**config.mk**
```make
export PLATFORM = asap7
export DESIGN_NAME = alu_issue
export DESIGN_NICKNAME = d
export VERILOG_FILES = /design/src/rtl/alu_pkg.sv /design/src/rtl/alu_decode.sv /design/src/rtl/alu_issue.sv
export SDC_FILE = /design/constraint.sdc
export NUM_CORES = 1
export LEC_CHECK = 0
export BUFFER_PORTS_ARGS = -buffer_cell BUFx2_ASAP7_75t_R
export CAP_MARGIN = 40
export CORE_ASPECT_RATIO = 0.6
export CORE_MARGIN = 1
export CORE_UTILIZATION = 56
export CORNER = WC
export DETAILED_ROUTE_END_ITERATION = 8
export GPL_TIMING_DRIVEN = 0
export MAX_ROUTING_LAYER = M5
export PLACE_DENSITY = 0.88
export SETUP_SLACK_MARGIN = 5.0
export SLEW_MARGIN = 20
export SYNTH_ARGS = -nofsm -noshare
export SYNTH_HDL_FRONTEND = slang
export SYNTH_SLANG_ARGS = --single-unit
```
**constraint.sdc**
```tcl
# times in ps, capacitances in fF
create_clock -name clk -period 985 [get_ports clk]
set_input_delay 246.25 -clock clk [delete_from_list [all_inputs] [get_ports clk]]
set_output_delay 246.25 -clock clk [all_outputs]
set_load 2 [all_outputs]
```
**src/rtl/alu_pkg.sv**
```systemverilog
// rtl/alu_pkg.sv - shared ALU function codes, MIPS opcode/funct constants and decoded bundle
package alu_pkg;

  // ALU function code: bit0 unsigned, bit1 subtract, bit2 logic unit, bit3 compare
  localparam logic [3:0] AF_ADD  = 4'b0000;
  localparam logic [3:0] AF_ADDU = 4'b0001;
  localparam logic [3:0] AF_SUB  = 4'b0010;
  localparam logic [3:0] AF_SUBU = 4'b0011;
  localparam logic [3:0] AF_AND  = 4'b0100;
  localparam logic [3:0] AF_OR   = 4'b0101;
  localparam logic [3:0] AF_XOR  = 4'b0110;
  localparam logic [3:0] AF_NOR  = 4'b0111;
  localparam logic [3:0] AF_LUI  = 4'b0111;  // same code as nor; the i flag tells them apart
  localparam logic [3:0] AF_SLT  = 4'b1010;
  localparam logic [3:0] AF_SLTU = 4'b1011;

  // Primary opcodes
  localparam logic [5:0] OP_RTYPE = 6'h00;
  localparam logic [5:0] OP_ADDI  = 6'h08;
  localparam logic [5:0] OP_ADDIU = 6'h09;
  localparam logic [5:0] OP_SLTI  = 6'h0A;
  localparam logic [5:0] OP_SLTIU = 6'h0B;
  localparam logic [5:0] OP_ANDI  = 6'h0C;
  localparam logic [5:0] OP_ORI   = 6'h0D;
  localparam logic [5:0] OP_XORI  = 6'h0E;
  localparam logic [5:0] OP_LUI   = 6'h0F;

  // R-type funct codes
  localparam logic [5:0] FN_ADD  = 6'h20;
  localparam logic [5:0] FN_ADDU = 6'h21;
  localparam logic [5:0] FN_SUB  = 6'h22;
  localparam logic [5:0] FN_SUBU = 6'h23;
  localparam logic [5:0] FN_AND  = 6'h24;
  localparam logic [5:0] FN_OR   = 6'h25;
  localparam logic [5:0] FN_XOR  = 6'h26;
  localparam logic [5:0] FN_NOR  = 6'h27;
  localparam logic [5:0] FN_SLT  = 6'h2A;
  localparam logic [5:0] FN_SLTU = 6'h2B;

  // Decoded control bundle carried alongside the operands
  typedef struct packed {
    logic [3:0] af;
    logic       i;
    logic [4:0] dest;
    logic       wr_en;
    logic       trap_ovf;
    logic       illegal;
  } alu_ctrl_t;

endpackage

```
**src/rtl/alu_decode.sv**
```systemverilog
// rtl/alu_decode.sv - combinational MIPS ALU instruction decode and operand select
module alu_decode
  import alu_pkg::*;
#(
  parameter int N = 32
) (
  input  logic [31:0]  instr,
  input  logic [N-1:0] rs_val,
  input  logic [N-1:0] rt_val,
  output alu_ctrl_t    ctrl,
  output logic [N-1:0] op_a,
  output logic [N-1:0] op_b
);

  logic [5:0]         opcode;
  logic [4:0]         rt_f;
  logic [4:0]         rd_f;
  logic [4:0]         shamt;
  logic [5:0]         funct;
  logic [15:0]        imm;
  logic signed [15:0] imm_s;
  logic [N-1:0]       imm_sext;
  logic [N-1:0]       imm_zext;
  logic               unused_rs_field;

  assign opcode = instr[31:26];
  assign rt_f   = instr[20:16];
  assign rd_f   = instr[15:11];
  assign shamt  = instr[10:6];
  assign funct  = instr[5:0];
  assign imm    = instr[15:0];
  assign imm_s  = instr[15:0];

  // rs is addressed by the register file upstream; only its value reaches us
  assign unused_rs_field = ^instr[25:21];

  // Size casts extend to N bits without a zero-width replication when N == 16
  assign imm_sext = N'(imm_s);
  assign imm_zext = N'(imm);

  logic       legal;
  logic       is_imm;
  logic       sext;
  logic       ovf;
  logic [3:0] af_d;

  // Classify the instruction and pick function code, extension and trap behaviour
  always_comb begin
    legal  = 1'b0;
    is_imm = 1'b0;
    sext   = 1'b0;
    ovf    = 1'b0;
    af_d   = AF_ADD;
    if (opcode == OP_RTYPE) begin
      if (shamt == 5'd0) begin
        legal = 1'b1;
        case (funct)
          FN_ADD:  begin af_d = AF_ADD; ovf = 1'b1; end
          FN_ADDU: af_d = AF_ADDU;
          FN_SUB:  begin af_d = AF_SUB; ovf = 1'b1; end
          FN_SUBU: af_d = AF_SUBU;
          FN_AND:  af_d = AF_AND;
          FN_OR:   af_d = AF_OR;
          FN_XOR:  af_d = AF_XOR;
          FN_NOR:  af_d = AF_NOR;
          FN_SLT:  af_d = AF_SLT;
          FN_SLTU: af_d = AF_SLTU;
          default: legal = 1'b0;
        endcase
      end
    end else begin
      legal  = 1'b1;
      is_imm = 1'b1;
      case (opcode)
        OP_ADDI:  begin af_d = AF_ADD; sext = 1'b1; ovf = 1'b1; end
        OP_ADDIU: begin af_d = AF_ADDU; sext = 1'b1; end
        OP_SLTI:  begin af_d = AF_SLT; sext = 1'b1; end
        OP_SLTIU: begin af_d = AF_SLTU; sext = 1'b1; end
        OP_ANDI:  af_d = AF_AND;
        OP_ORI:   af_d = AF_OR;
        OP_XORI:  af_d = AF_XOR;
        OP_LUI:   af_d = AF_LUI;
        default:  legal = 1'b0;
      endcase
    end
  end

  // Assemble the bundle and operands; illegal encodings collapse to all-zero fields
  always_comb begin
    ctrl = '0;
    op_a = '0;
    op_b = '0;
    if (legal) begin
      ctrl.af       = af_d;
      ctrl.i        = is_imm;
      ctrl.dest     = is_imm ? rt_f : rd_f;
      ctrl.wr_en    = (ctrl.dest != 5'd0);
      ctrl.trap_ovf = ovf;
      op_a          = rs_val;
      if (is_imm) op_b = sext ? imm_sext : imm_zext;
      else        op_b = rt_val;
    end else begin
      ctrl.illegal = 1'b1;
    end
  end

endmodule

```
**src/rtl/alu_issue.sv**
```systemverilog
// rtl/alu_issue.sv - registered ALU issue stage with valid/ready handshake and sequence tags
module alu_issue
  import alu_pkg::*;
#(
  parameter int N    = 32,
  parameter int TAGW = 3
) (
  input  logic            clk,
  input  logic            rst,
  input  logic            in_valid,
  output logic            in_ready,
  input  logic [31:0]     instr,
  input  logic [N-1:0]    rs_val,
  input  logic [N-1:0]    rt_val,
  input  logic            flush,
  output logic            out_valid,
  input  logic            ex_ready,
  output logic [N-1:0]    a,
  output logic [N-1:0]    b,
  output logic [3:0]      af,
  output logic            i,
  output logic [4:0]      dest,
  output logic            wr_en,
  output logic            trap_ovf,
  output logic            illegal,
  output logic [TAGW-1:0] tag
);

  alu_ctrl_t     dec_ctrl;
  logic [N-1:0]  dec_a;
  logic [N-1:0]  dec_b;

  alu_decode #(.N(N)) u_decode (
    .instr  (instr),
    .rs_val (rs_val),
    .rt_val (rt_val),
    .ctrl   (dec_ctrl),
    .op_a   (dec_a),
    .op_b   (dec_b)
  );

  alu_ctrl_t       ctrl_q;
  logic [N-1:0]    a_q;
  logic [N-1:0]    b_q;
  logic            valid_q;
  logic [TAGW-1:0] tag_q;
  logic [TAGW-1:0] tag_cnt;
  logic            accept;

  // Ready depends only on the slot being free or draining, never on in_valid
  assign in_ready = !rst && !flush && (!valid_q || ex_ready);
  assign accept   = in_valid && in_ready;

  // Pipeline register: flush beats accept, and a consume without accept empties the slot
  always_ff @(posedge clk) begin
    if (rst) begin
      valid_q <= 1'b0;
      ctrl_q  <= '0;
      a_q     <= '0;
      b_q     <= '0;
      tag_q   <= '0;
      tag_cnt <= '0;
    end else if (flush) begin
      valid_q <= 1'b0;
    end else if (accept) begin
      valid_q <= 1'b1;
      ctrl_q  <= dec_ctrl;
      a_q     <= dec_a;
      b_q     <= dec_b;
      tag_q   <= tag_cnt;
      tag_cnt <= tag_cnt + 1'b1;
    end else if (ex_ready) begin
      valid_q <= 1'b0;
    end
  end

  assign out_valid = valid_q;
  assign a         = a_q;
  assign b         = b_q;
  assign af        = ctrl_q.af;
  assign i         = ctrl_q.i;
  assign dest      = ctrl_q.dest;
  assign wr_en     = ctrl_q.wr_en;
  assign trap_ovf  = ctrl_q.trap_ovf;
  assign illegal   = ctrl_q.illegal;
  assign tag       = tag_q;

endmodule

```
======== Word level (Yosys, flattened, before mapping) ========
Index checks and enable logic that the tools add are counted.
storage, ports and cells
  flip-flop bits (word level) ............. 84
  bits in latches ......................... 0
  memory bits (writable) .................. 0
  bits in read-only memories .............. 0
  input bits .............................. 101
  word-level logic and storage cells ...... 72
  memories ................................ 0
cells by class
  add/sub/neg operators ................... 1
  multiply operators ...................... 0
  div/mod/pow operators ................... 0
  $lt $le $gt $ge ......................... 0
  equal/unequal tests ..................... 18
  shift operators ......................... 0
  muxes and demuxes ....................... 24
  bitwise logic cells ..................... 1
  reduce and logical (&&, ||, !) cells .... 17
operator list
  operator             number
  $mux 32              4
  $eq 6x6->1 const B   10
  $eq 6x4->1 const B   8
  $pmux 4 s9           1
  $pmux 4 s7           1
  $mux 1               14
  $mux 12              1
  $reduce_or 10->1     1
  $mux 4               2
  $reduce_or 8->1      1
  $logic_not 6->1      1
  $logic_not 5->1      1
  $mux 5               1
  $reduce_bool 5->1    1
  $reduce_or 2->1      2
  $reduce_or 4->1      1
  $add 3x1->3 const B  1
  $logic_and 1x1->1    3
  $logic_not 1->1      3
  $reduce_and 2->1     1
  $reduce_bool 2->1    1
  $logic_or 1x1->1     1
  $not 1->1            1

======== Logic depth before layout (Yosys ltp) ========
Gate-level depths: netlist (run 1).
  depth in word-level cells ............... 7
  depth in mapped cells ................... 8
  gate-level depth less buffers ........... 5

======== By module ========
Synthesis (run 1) repeated with hierarchy kept, for this count alone.
unflattened totals
  cell total of the unflattened synthesis .. 551
  area, all modules ....................... 64.648 µm²
modules (own cells, without submodules)
  module      instances  cells an instance  area an instance (µm²)  seq. area each (µm²)
  alu_issue   1          370                48.304                  24.494
  alu_decode  1          181                16.344                  0.000

======== Worst setup path after synthesis (run 1) ========
No wires, ideal clock.
  kind .................................... input-to-reg
  from .................................... in instr[31]
  to ...................................... reg a_q[22], in the netlist a[22]
  setup time .............................. 28.1 ps
  arrival ................................. 591.8 ps
  setup slack ............................. 365.1 ps
  stages .................................. 8
  buffers on the path ..................... 3
  cell sequence ........................... OR4x1 -> OR3x1 -> OA33x2 -> BUFx3 -> BUFx6f -> BUFx12f -> OAI22x1 -> AND2x2
on the way
  word-level cells in the longest chain between the ends .. 5
  elaborated cells between the ends (all ways) .. 13
  classes of those cells .................. eq/ne: 8; mux: 3; reduce/logical: 2
ends and longest elaborated chain
  what                       line              RTL
  start: declaration         alu_issue.sv:12   input logic [31:0] instr,
  $eq 6x4->1                 alu_decode.sv:74  case (opcode)
  $reduce_or 8->1 (no line)  n/a
  $mux 1                     alu_decode.sv:74
  $mux 1 (*)                 alu_decode.sv:54  if (opcode == OP_RTYPE) begin
  $mux 32 (*)                alu_decode.sv:93  if (legal) begin
  end signal: assignment     alu_issue.sv:59   a_q <= '0;
  end signal: assignment     alu_issue.sv:68   a_q <= dec_a;
  end: declaration           alu_issue.sv:43   logic [N-1:0] a_q;
Mark *: on every way between the ends. The rest lies on a longest branch, timed or not.
A chain may end at the register's enable or synchronous reset.

======== Worst setup path in the final report (run 1) ========
  from .................................... in rst
  to ...................................... out in_ready
on the way
  word-level cells in the longest chain between the ends .. 3
ends and longest elaborated chain
  what                             line             RTL
  start: declaration               alu_issue.sv:9   input logic rst,
  $logic_not 1->1                  alu_issue.sv:51  assign in_ready = !rst && !flush && (!valid_q || ex_ready);
  $logic_and 1x1->1 (2 in series)  alu_issue.sv:51
  end: declaration                 alu_issue.sv:11  output logic in_ready,
No other way between the ends.

==> metrics.yaml, run 1 <==
cts-root-buf: "BUFx4"
cts_made_buffers: 9
std_cell_rows: 31
grt_util_m3_pct: 19.7
synth_area_um2: 67.2
synth_top_area_cell: "DFFHQNx1"
die_width_um: 16.1
placed_area_um2: 81.9
num_vias: 5524
grt_max_degree: 18
ant_nets: 0
grt_overflow: 0
async_reset_ff_share_pct: 0
cts_tree: "built"
fin_nets: 856
grtUsagem4_pct: 4.73
hold_class: "flop to flop"
worst_slew_pin_slew_ps: 99.1
min_period_ps: 611
path_class: "input pin to output pin"
cap_violations: 0
drtIter0Drc: 145
first_global_vias: 5314
synth.area.top_cells: "DFFHQNx1, AOI21x1, NAND2x1"
area_growth_pct: 26.9
synth-xor-area-share_pct: 0.239
coreArea_um2: 118
hpwl_um: 1270
path_clk_slew_ps: 44
grt_pass1_wl_um: 2530
synthCells: 567
endpoint_kind: "output pin"
n_antenna_cell: 0
synth_comb_area_leader: "compound AO/OA/AOI/OAI gates"
synth_cell_type_count: 28
crit_arrival_ps: 364
busiest_layer: "M2"
dieHeight_um: 10.5
start_util_pct: 57.0
routed-wl-m3_um: 654
max-slew-margin-rel_pct: 69.0
track_usage_pct: 14.9
finalWorstSetupSlack_ps: 374
post-route-cell-area_um2: 85.3
power_leakage_nw: 1160
wl_m4_um: 206
insertion_delay_ps: 97
wl_per_cell_um: 1.93
finalHoldViolCount: 0
layout-drive-gt1-share_pct: 42.8
clk_path_buf_depth: 2
drc: 0
fin_tns_setup_ps: 0
rsz0062_at_grt: "false"
critPathRequiredTime_ps: 739
synth_seq_cells: 84
critPathLaunchType: "input pin"
cts.sinks: 84
synthAdderAreaFrac_pct: 0
htreeDepth: 3
p_per_area_nw_per_um2: 1990
ir_worst_vdd_uv: 954
io_buffers: 177
globalplace.congestion: 0.603
fmax_ghz: 1.64
drv_slew: 0
seq_area_frac_synth_pct: 36.5
yosys_most_used_dff: "DFFHQNx1"
cts_setup_buffers: 0
via_per_inst: 6.72
fin_crit_sh_pct: 62.0
hold_buffers: 0
synth_compound_area_share_pct: 27.4
wl_m2_um: 654
setup_viol: 0
firstDrtPassIters: 3
dieArea_um2: 169
netlist_top_cells_count: "INVx1, DFFHQNx1, NAND2x1, AOI21x1, OR3x1"
status: "finished clean"
cp_max_fo: 3
synth_top_area_share_pct: 36.5
io_pins: 183
rrSetupSlack_ps: 554
cts_resized: 0
syn_nets: 668
synthSimpleGateAreaFrac_pct: 22.9
syn-mean-instance-area_um2: 0.119
skew_ps: 6.43
yosys_warnings: 1
pre_cts_slack_ps: 298
wirelength_um: 1590
synth_most_common_cell: "INVx1"
use_m2_pct: 28.6
==> placed cells by master, fill, tap and decap left out, drive strengths merged <==
cell type and count:
OR5 7, INV 108, NAND2 58, OA33 1
OR4 4, OAI22 32, OA211 3, AO32 1
OAI21 1, OR3 41, AND3 3, OA22 17
CKINVDC 5, OA21 26, AND2 33, NOR2 22
AND4 1, DFFHQN 84, NOR3 1, XOR2 1
AO21 21, OR2 2, BUF 237, AOI211 2
AOI21 49
==> cell type report <==
cell class	count	area, um2
Multi-Input combinational cell	326	34.0
Inverter	108	4.72
Clock inverter	5	1.60
Sequential cell	84	24.5
Buffer	49	3.99
Timing Repair Buffer	177	12.9
Fill cell	646	32.7
Clock buffer	11	1.79
Tap cell	62	1.81
==> metrics by stage <==
| stage | hold slack, ps | utilization (%) | cells | power (mW) |
|---|---|---|---|---|
| 6_report | 86.9 | 72.3 | 822 | 0.170 |
| 5_1_grt | 90.0 | 72.3 | 822 | 0.174 |
| 4_1_cts | 86.9 | 72.3 | 822 | 0.170 |
| 3_5_place_dp | 86.3 | 69.4 | 806 | 0.108 |
| 3_3_place_gp | 86.5 | 69.4 | 806 | 0.107 |
| 2_1_floorplan | 82.6 | - | 567 | 0.0984 |
==> metal layers <==
layer | share of wire, % | vias up
M6 | 0 | 0
M2 | 41 | 2791
M7 | 0 | -
M1 | - | 2211
M4 | 13 | 91
M3 | 41 | 431
M5 | 4.4 | 0
==> report_power, final <==
group          total (mW)  switching, mW  internal [mW]
sequential         0.0806       0.000434         0.0799
combinational      0.0238         0.0129         0.0100
clock              0.0655         0.0332         0.0322
total               0.170         0.0465          0.122
==> registers in the layout, indices dropped and copies added (netlist names) <==
register and flops:
dest 5, wr_en 1, tag_cnt 3, tag 3
b 32, illegal 1, trap_ovf 1, a 32
out_valid 1, af 4, i 1
==> final timing paths <==
| kind | startpoint | to | cells after the start |
|---|---|---|---|
| max | rst | in_ready | 4 |
| min reg2reg | trap_ovf | trap_ovf | 1 |
| max reg2reg | out_valid | b[2] | 7 |
| min | trap_ovf | trap_ovf | 1 |
==> worst max-delay path, cell delays in order <==
cell,delay [ps]
BUFx2,29
NOR2x1,23
OA21x2,35
BUFx2,30
==> cells by family after synthesis <==
| group | Yosys count |
|---|---|
| and+or+nand+nor | 172 |
| AOI/OAI and AO/OA | 153 |
| buffers and inverters | 157 |
| xor gates and xnor gates | 1 |
| DFF | 84 |
Power figures use the tool's default switching activity.
==> run 2, diff against run 1 <==
Settings changed: CORE_UTILIZATION 56 to 47, PLACE_DENSITY 0.88 to 0.79.
Clock period 985 ps to 560 ps, I/O delays scaled along.
==> run 2 against run 1 <==
Compared with the run above: core utilization is 12 points lower; clock skew is 1.2 ps higher; critical path type is now input pin to flop; sequential share of layout area stayed put; flip-flop and latch count stayed put; via count is 0.74% higher.
==> metrics.yaml, run 2 (same netlist as run 1, synthesis figures left out) <==
status: "finished clean"
io_buffers: 177
critPathRequiredTime_ps: 635
wl_m4_um: 210
insertion_delay_ps: 97
grt_pass1_wl_um: 2530
whs_ps: 77.4
skew_ps: 7.64
fill_cells: 773
routed-wl-m3_um: 648
area_growth_pct: 26.9
die_width_um: 17.4
htreeDepth: 3
final_cell_mix: "BUFx2, INVx1, DFFHQNx1"
drc: 0
via_per_inst: 6.72
p_per_area_nw_per_um2: 3480
cts_setup_buffers: 0
start_util_pct: 47.6
dieHeight_um: 11.3
hpwl_um: 1300
hold_buffers: 0
io_pins: 183
rsz0062_at_grt: "false"
std_cell_rows: 34
track_usage_pct: 13.0
cts_resized: 0
min_period_ps: 479
top_layer: "M5"
path_clk_slew_ps: 45
grt_max_degree: 18
cp_max_fo: 10
power_leakage_nw: 1160
layout-drive-gt1-share_pct: 42.8
crit_arrival_ps: 554
cts_made_buffers: 9
fin_crit_sh_pct: 85.5
hold_class: "input pin to flop"
firstDrtPassIters: 3
setup_viol: 0
first_global_vias: 5464
fmax_ghz: 2.09
wirelength_um: 1610
cap_violations: 0
ir_worst_vdd_uv: 1410
place_inst: 812
dieArea_um2: 196
fin_nets: 856
path_class: "input pin to flop"
wl_per_cell_um: 1.94
critPathLaunchType: "input pin"
clk_path_buf_depth: 2
finalHoldViolCount: 0
fin_cells: 828
final_common_cell: "BUFx2"
grt_overflow: 0
ant_nets: 0
n_antenna_cell: 0
endpoint_kind: "flop"
cts.sinks: 84
cts_tree: "built"
worst_slew_pin_slew_ps: 104
globalplace.congestion: 0.593
max-slew-margin-rel_pct: 67.6
coreArea_um2: 141
drv_slew: 0
cts-root-buf: "BUFx4"
num_vias: 5565
wl_m2_um: 678
drtIter0Drc: 125
run 2: worst max-delay path: stages:
cell and delay, ps:
BUFx2 33, OR4x1 79, OR3x1 67, OA33x2 61, BUFx3 42, BUFx6f 39, BUFx12f 33, OAI22x1 21
AND2x2 34
run 2: final cells by class:
type,count,area (um2),share of cell area (%)
Sequential cell,84,24.5,28.7
Clock buffer,11,1.79,2.10
Inverter,108,4.72,5.54
Clock inverter,5,1.43,1.67
Multi-Input combinational cell,326,34.0,39.8
Buffer,49,3.99,4.68
Timing Repair Buffer,177,12.9,15.1
Tap cell,68,1.98,2.32
run 2: metrics by stage:
| step | TNS [ps] | util (%) | setup slack [ps] | instance area, um2 | total power, mW |
|---|---|---|---|---|---|
| floorplan | 0 | - | 46.3 | 67.2 | 0.172 |
| global placement | -306 | 58.1 | -14.6 | 82.1 | 0.188 |
| detailed placement | -427 | 58.1 | -17.3 | 82.1 | 0.189 |
| CTS | 0 | 60.4 | 88.9 | 85.3 | 0.298 |
| global route | 0 | 60.4 | 80.4 | 85.3 | 0.305 |
| finish | 0 | 60.4 | 81.0 | 85.3 | 0.297 |
run 2: metal layers:
metal | vias to the layer above | global-route usage, %
M1 | 2211 | -
M2 | 2869 | 25.0
M3 | 399 | 17.2
M4 | 86 | 4.00
M5 | 0 | 3.03
M6 | 0 | -
M7 | - | -
run 2: power breakdown:
group / switching [mW] / internal [mW] / total (mW)
logic: 0.0226 / 0.0176 / 0.0411
clock network: 0.0574 / 0.0570 / 0.114
registers: 0.000769 / 0.141 / 0.142
total: 0.0808 / 0.215 / 0.297
run 2: worst paths after layout:
kind	end	startpoint	slack [ps]	depth (start not counted)
setup / recovery	a[23]	instr[31]	81	9
hold / removal	out_valid	in_valid	77	2
setup reg to reg	af[2]	out_valid	127	6
hold reg to reg	trap_ovf	trap_ovf	88	1
==> run 3, diff against run 2 <==
Settings changed: ABC_AREA from default to 1.
==> run 3 against run 2 <==
Compared with the run above: die area is 0.13% lower; sequential share of layout area is 0.36 points higher; synthesized cell count up 0.71%; total power down 3.4%; via count down 3.9%; sequential power about the same; non-clock buffer count decreased by 10; cell count did not move; maximum frequency is 7.6% lower; wire length decreased by 2.4%; largest cell class unchanged; largest power group unchanged; highest routed layer unchanged.
==> metrics.yaml, run 3 <==
status: "finished clean"
coreArea_um2: 137
synth_top_area_cell: "DFFHQNx1"
cts_made_buffers: 9
grt_overflow: 0
drv_slew: 0
io_pins: 183
combPwrFrac_pct: 12.9
track_usage_pct: 12.6
ir_worst_vdd_uv: 1350
dieArea_um2: 196
async_reset_ff_share_pct: 0
crit_chain: "OR2x2 > AND2x2 > BUFx2 > BUFx2"
fmax_ghz: 1.93
critPathRequiredTime_ps: 420
drtIter0Drc: 79
crit_arrival_ps: 378
wl_m4_um: 167
cap_violations: 0
crit_path_max_incr_delay_ps: 87
final_cell_mix: "BUFx2, INVx1, AO21x1"
path_depth: 4
place_inst: 812
hold_buffers: 0
yosys_most_used_dff: "DFFHQNx1"
cts_setup_buffers: 0
layout-drive-gt1-share_pct: 32.0
routed-wl-m3_um: 617
min_period_ps: 518
ant_nets: 0
hpwl_um: 1260
finalWorstSetupSlack_ps: 41.9
synth_seq_cells: 84
rsz0062_at_grt: "false"
htreeDepth: 3
seq_area_um2: 24.5
globalplace.congestion: 0.582
cts_resized: 0
crit_buf_inv: 2
wl_m2_um: 711
synth.area.top_cells: "DFFHQNx1, AO21x1, AOI21x1"
cts-root-buf: "BUFx4"
synth_cell_type_count: 23
endpoint_kind: "output pin"
finalHoldViolCount: 0
cpMostUsedCell: "BUFx2"
fin_crit_sh_pct: 92.5
r2r_cells: 9
whs_ps: 74.1
area_growth_pct: 25.6
via_per_inst: 6.46
syn-mean-instance-area_um2: 0.118
p_int_uw: 212
io_buffers: 175
power_leakage_nw: 1210
fill_cells: 756
fin_cells: 828
start_util_pct: 48.9
num_vias: 5347
path_clk_slew_ps: 43
hold_depth: 3
path_delay_family: "buffers and inverters"
yosys_warnings: 1
wirelength_um: 1570
grt_pass1_wl_um: 2460
grt_max_degree: 16
cts.sinks: 84
fin_nets: 858
std_cell_rows: 33
p_sw_share_pct: 25.8
skew_ps: 5.70
n_antenna_cell: 0
insertion_delay_ps: 94
power_frac_seq_pct: 49.3
final_common_cell: "BUFx2"
power.share.clock_pct: 37.8
max-slew-margin-rel_pct: 48.6
firstDrtPassIters: 3
worst_slew_pin_slew_ps: 164
fin_tns_setup_ps: 0
setup_viol: 0
hold_class: "input pin to flop"
synth_area_um2: 67.1
seq_area_frac_synth_pct: 36.5
netlist_top_cells_count: "AO21x1, INVx1, NAND2x1, DFFHQNx1, AOI21x1"
pre_cts_slack_ps: 64.2
syn_nets: 672
first_global_vias: 5209
critical_path.slowest_cell: "DFFHQNx1"
wl_per_cell_um: 1.90
clk_path_buf_depth: 2
cts_tree: "built"
critPathLaunchType: "flop"
multiInputGateArea_um2: 33.3
synthCells: 571
synth_top_area_share_pct: 36.5
die_width_um: 17.4
dieHeight_um: 11.3
drc: 0
p_sw_uw: 74.1
path_class: "flop to output pin"
cp_max_fo: 10
p_per_area_nw_per_um2: 3410
run 3: stage by stage:
step           cell area, um2  power [mW]  utilization, %
6_report                 84.3       0.287            61.4
5_1_grt                  84.3       0.295            61.4
3_5_place_dp             81.8       0.185            59.6
2_1_floorplan            67.1       0.169               -
3_3_place_gp             81.8       0.184            59.6
4_1_cts                  84.3       0.289            61.4
run 3: worst paths after layout:
path / from / to / slack (ps)
hold reg to reg: tag[2] / tag[2] / 77
setup / recovery: out_valid / in_ready / 42
hold / removal: rs_val[16] / a[16] / 74
setup reg to reg: out_valid / a[9] / 160
run 3: worst min-delay path, stage by stage:
cell and delay [ps]:
BUFx2 24, NAND2x1 18, AOI21x1 14
run 3: cell families after synthesis:
group | after synthesis | synth area share (%)
and+or+nand+nor | 138 | 18.9
DFF | 84 | 36.5
AOI/OAI and AO/OA | 201 | 30.7
buffers and inverters | 148 | 13.8
run 3: cell type report:
type / count / area share [%]
plain buffers: 41 / 5.45
clock buffers: 12 / 2.21
clock inverters: 4 / 0.727
inverters: 107 / 5.55
multi-input cells: 339 / 39.6
flip-flops and latches: 84 / 29.1
well taps: 66 / 2.28
repair buffers: 175 / 15.1
run 3: power groups by stage:
| stage | Combinational [mW] | Clock (mW) | Sequential, mW |
|---|---|---|---|
| 2_1_floorplan | 0.0218 | 0 | 0.148 |
| 3_3_place_gp | 0.0368 | 0 | 0.148 |
| 3_5_place_dp | 0.0370 | 0 | 0.148 |
| 4_1_cts | 0.0372 | 0.110 | 0.142 |
| 5_1_grt | 0.0389 | 0.114 | 0.141 |
| 6_report | 0.0371 | 0.108 | 0.142 |
run 3: routing by layer:
layer	vias to the layer above	share of wire [%]	global-route usage [%]
M7	-	0	-
M6	0	0	-
M5	0	4.8	2.97
M4	91	11	3.44
M3	374	39	16.1
M2	2698	45	25.3
M1	2184	-	-
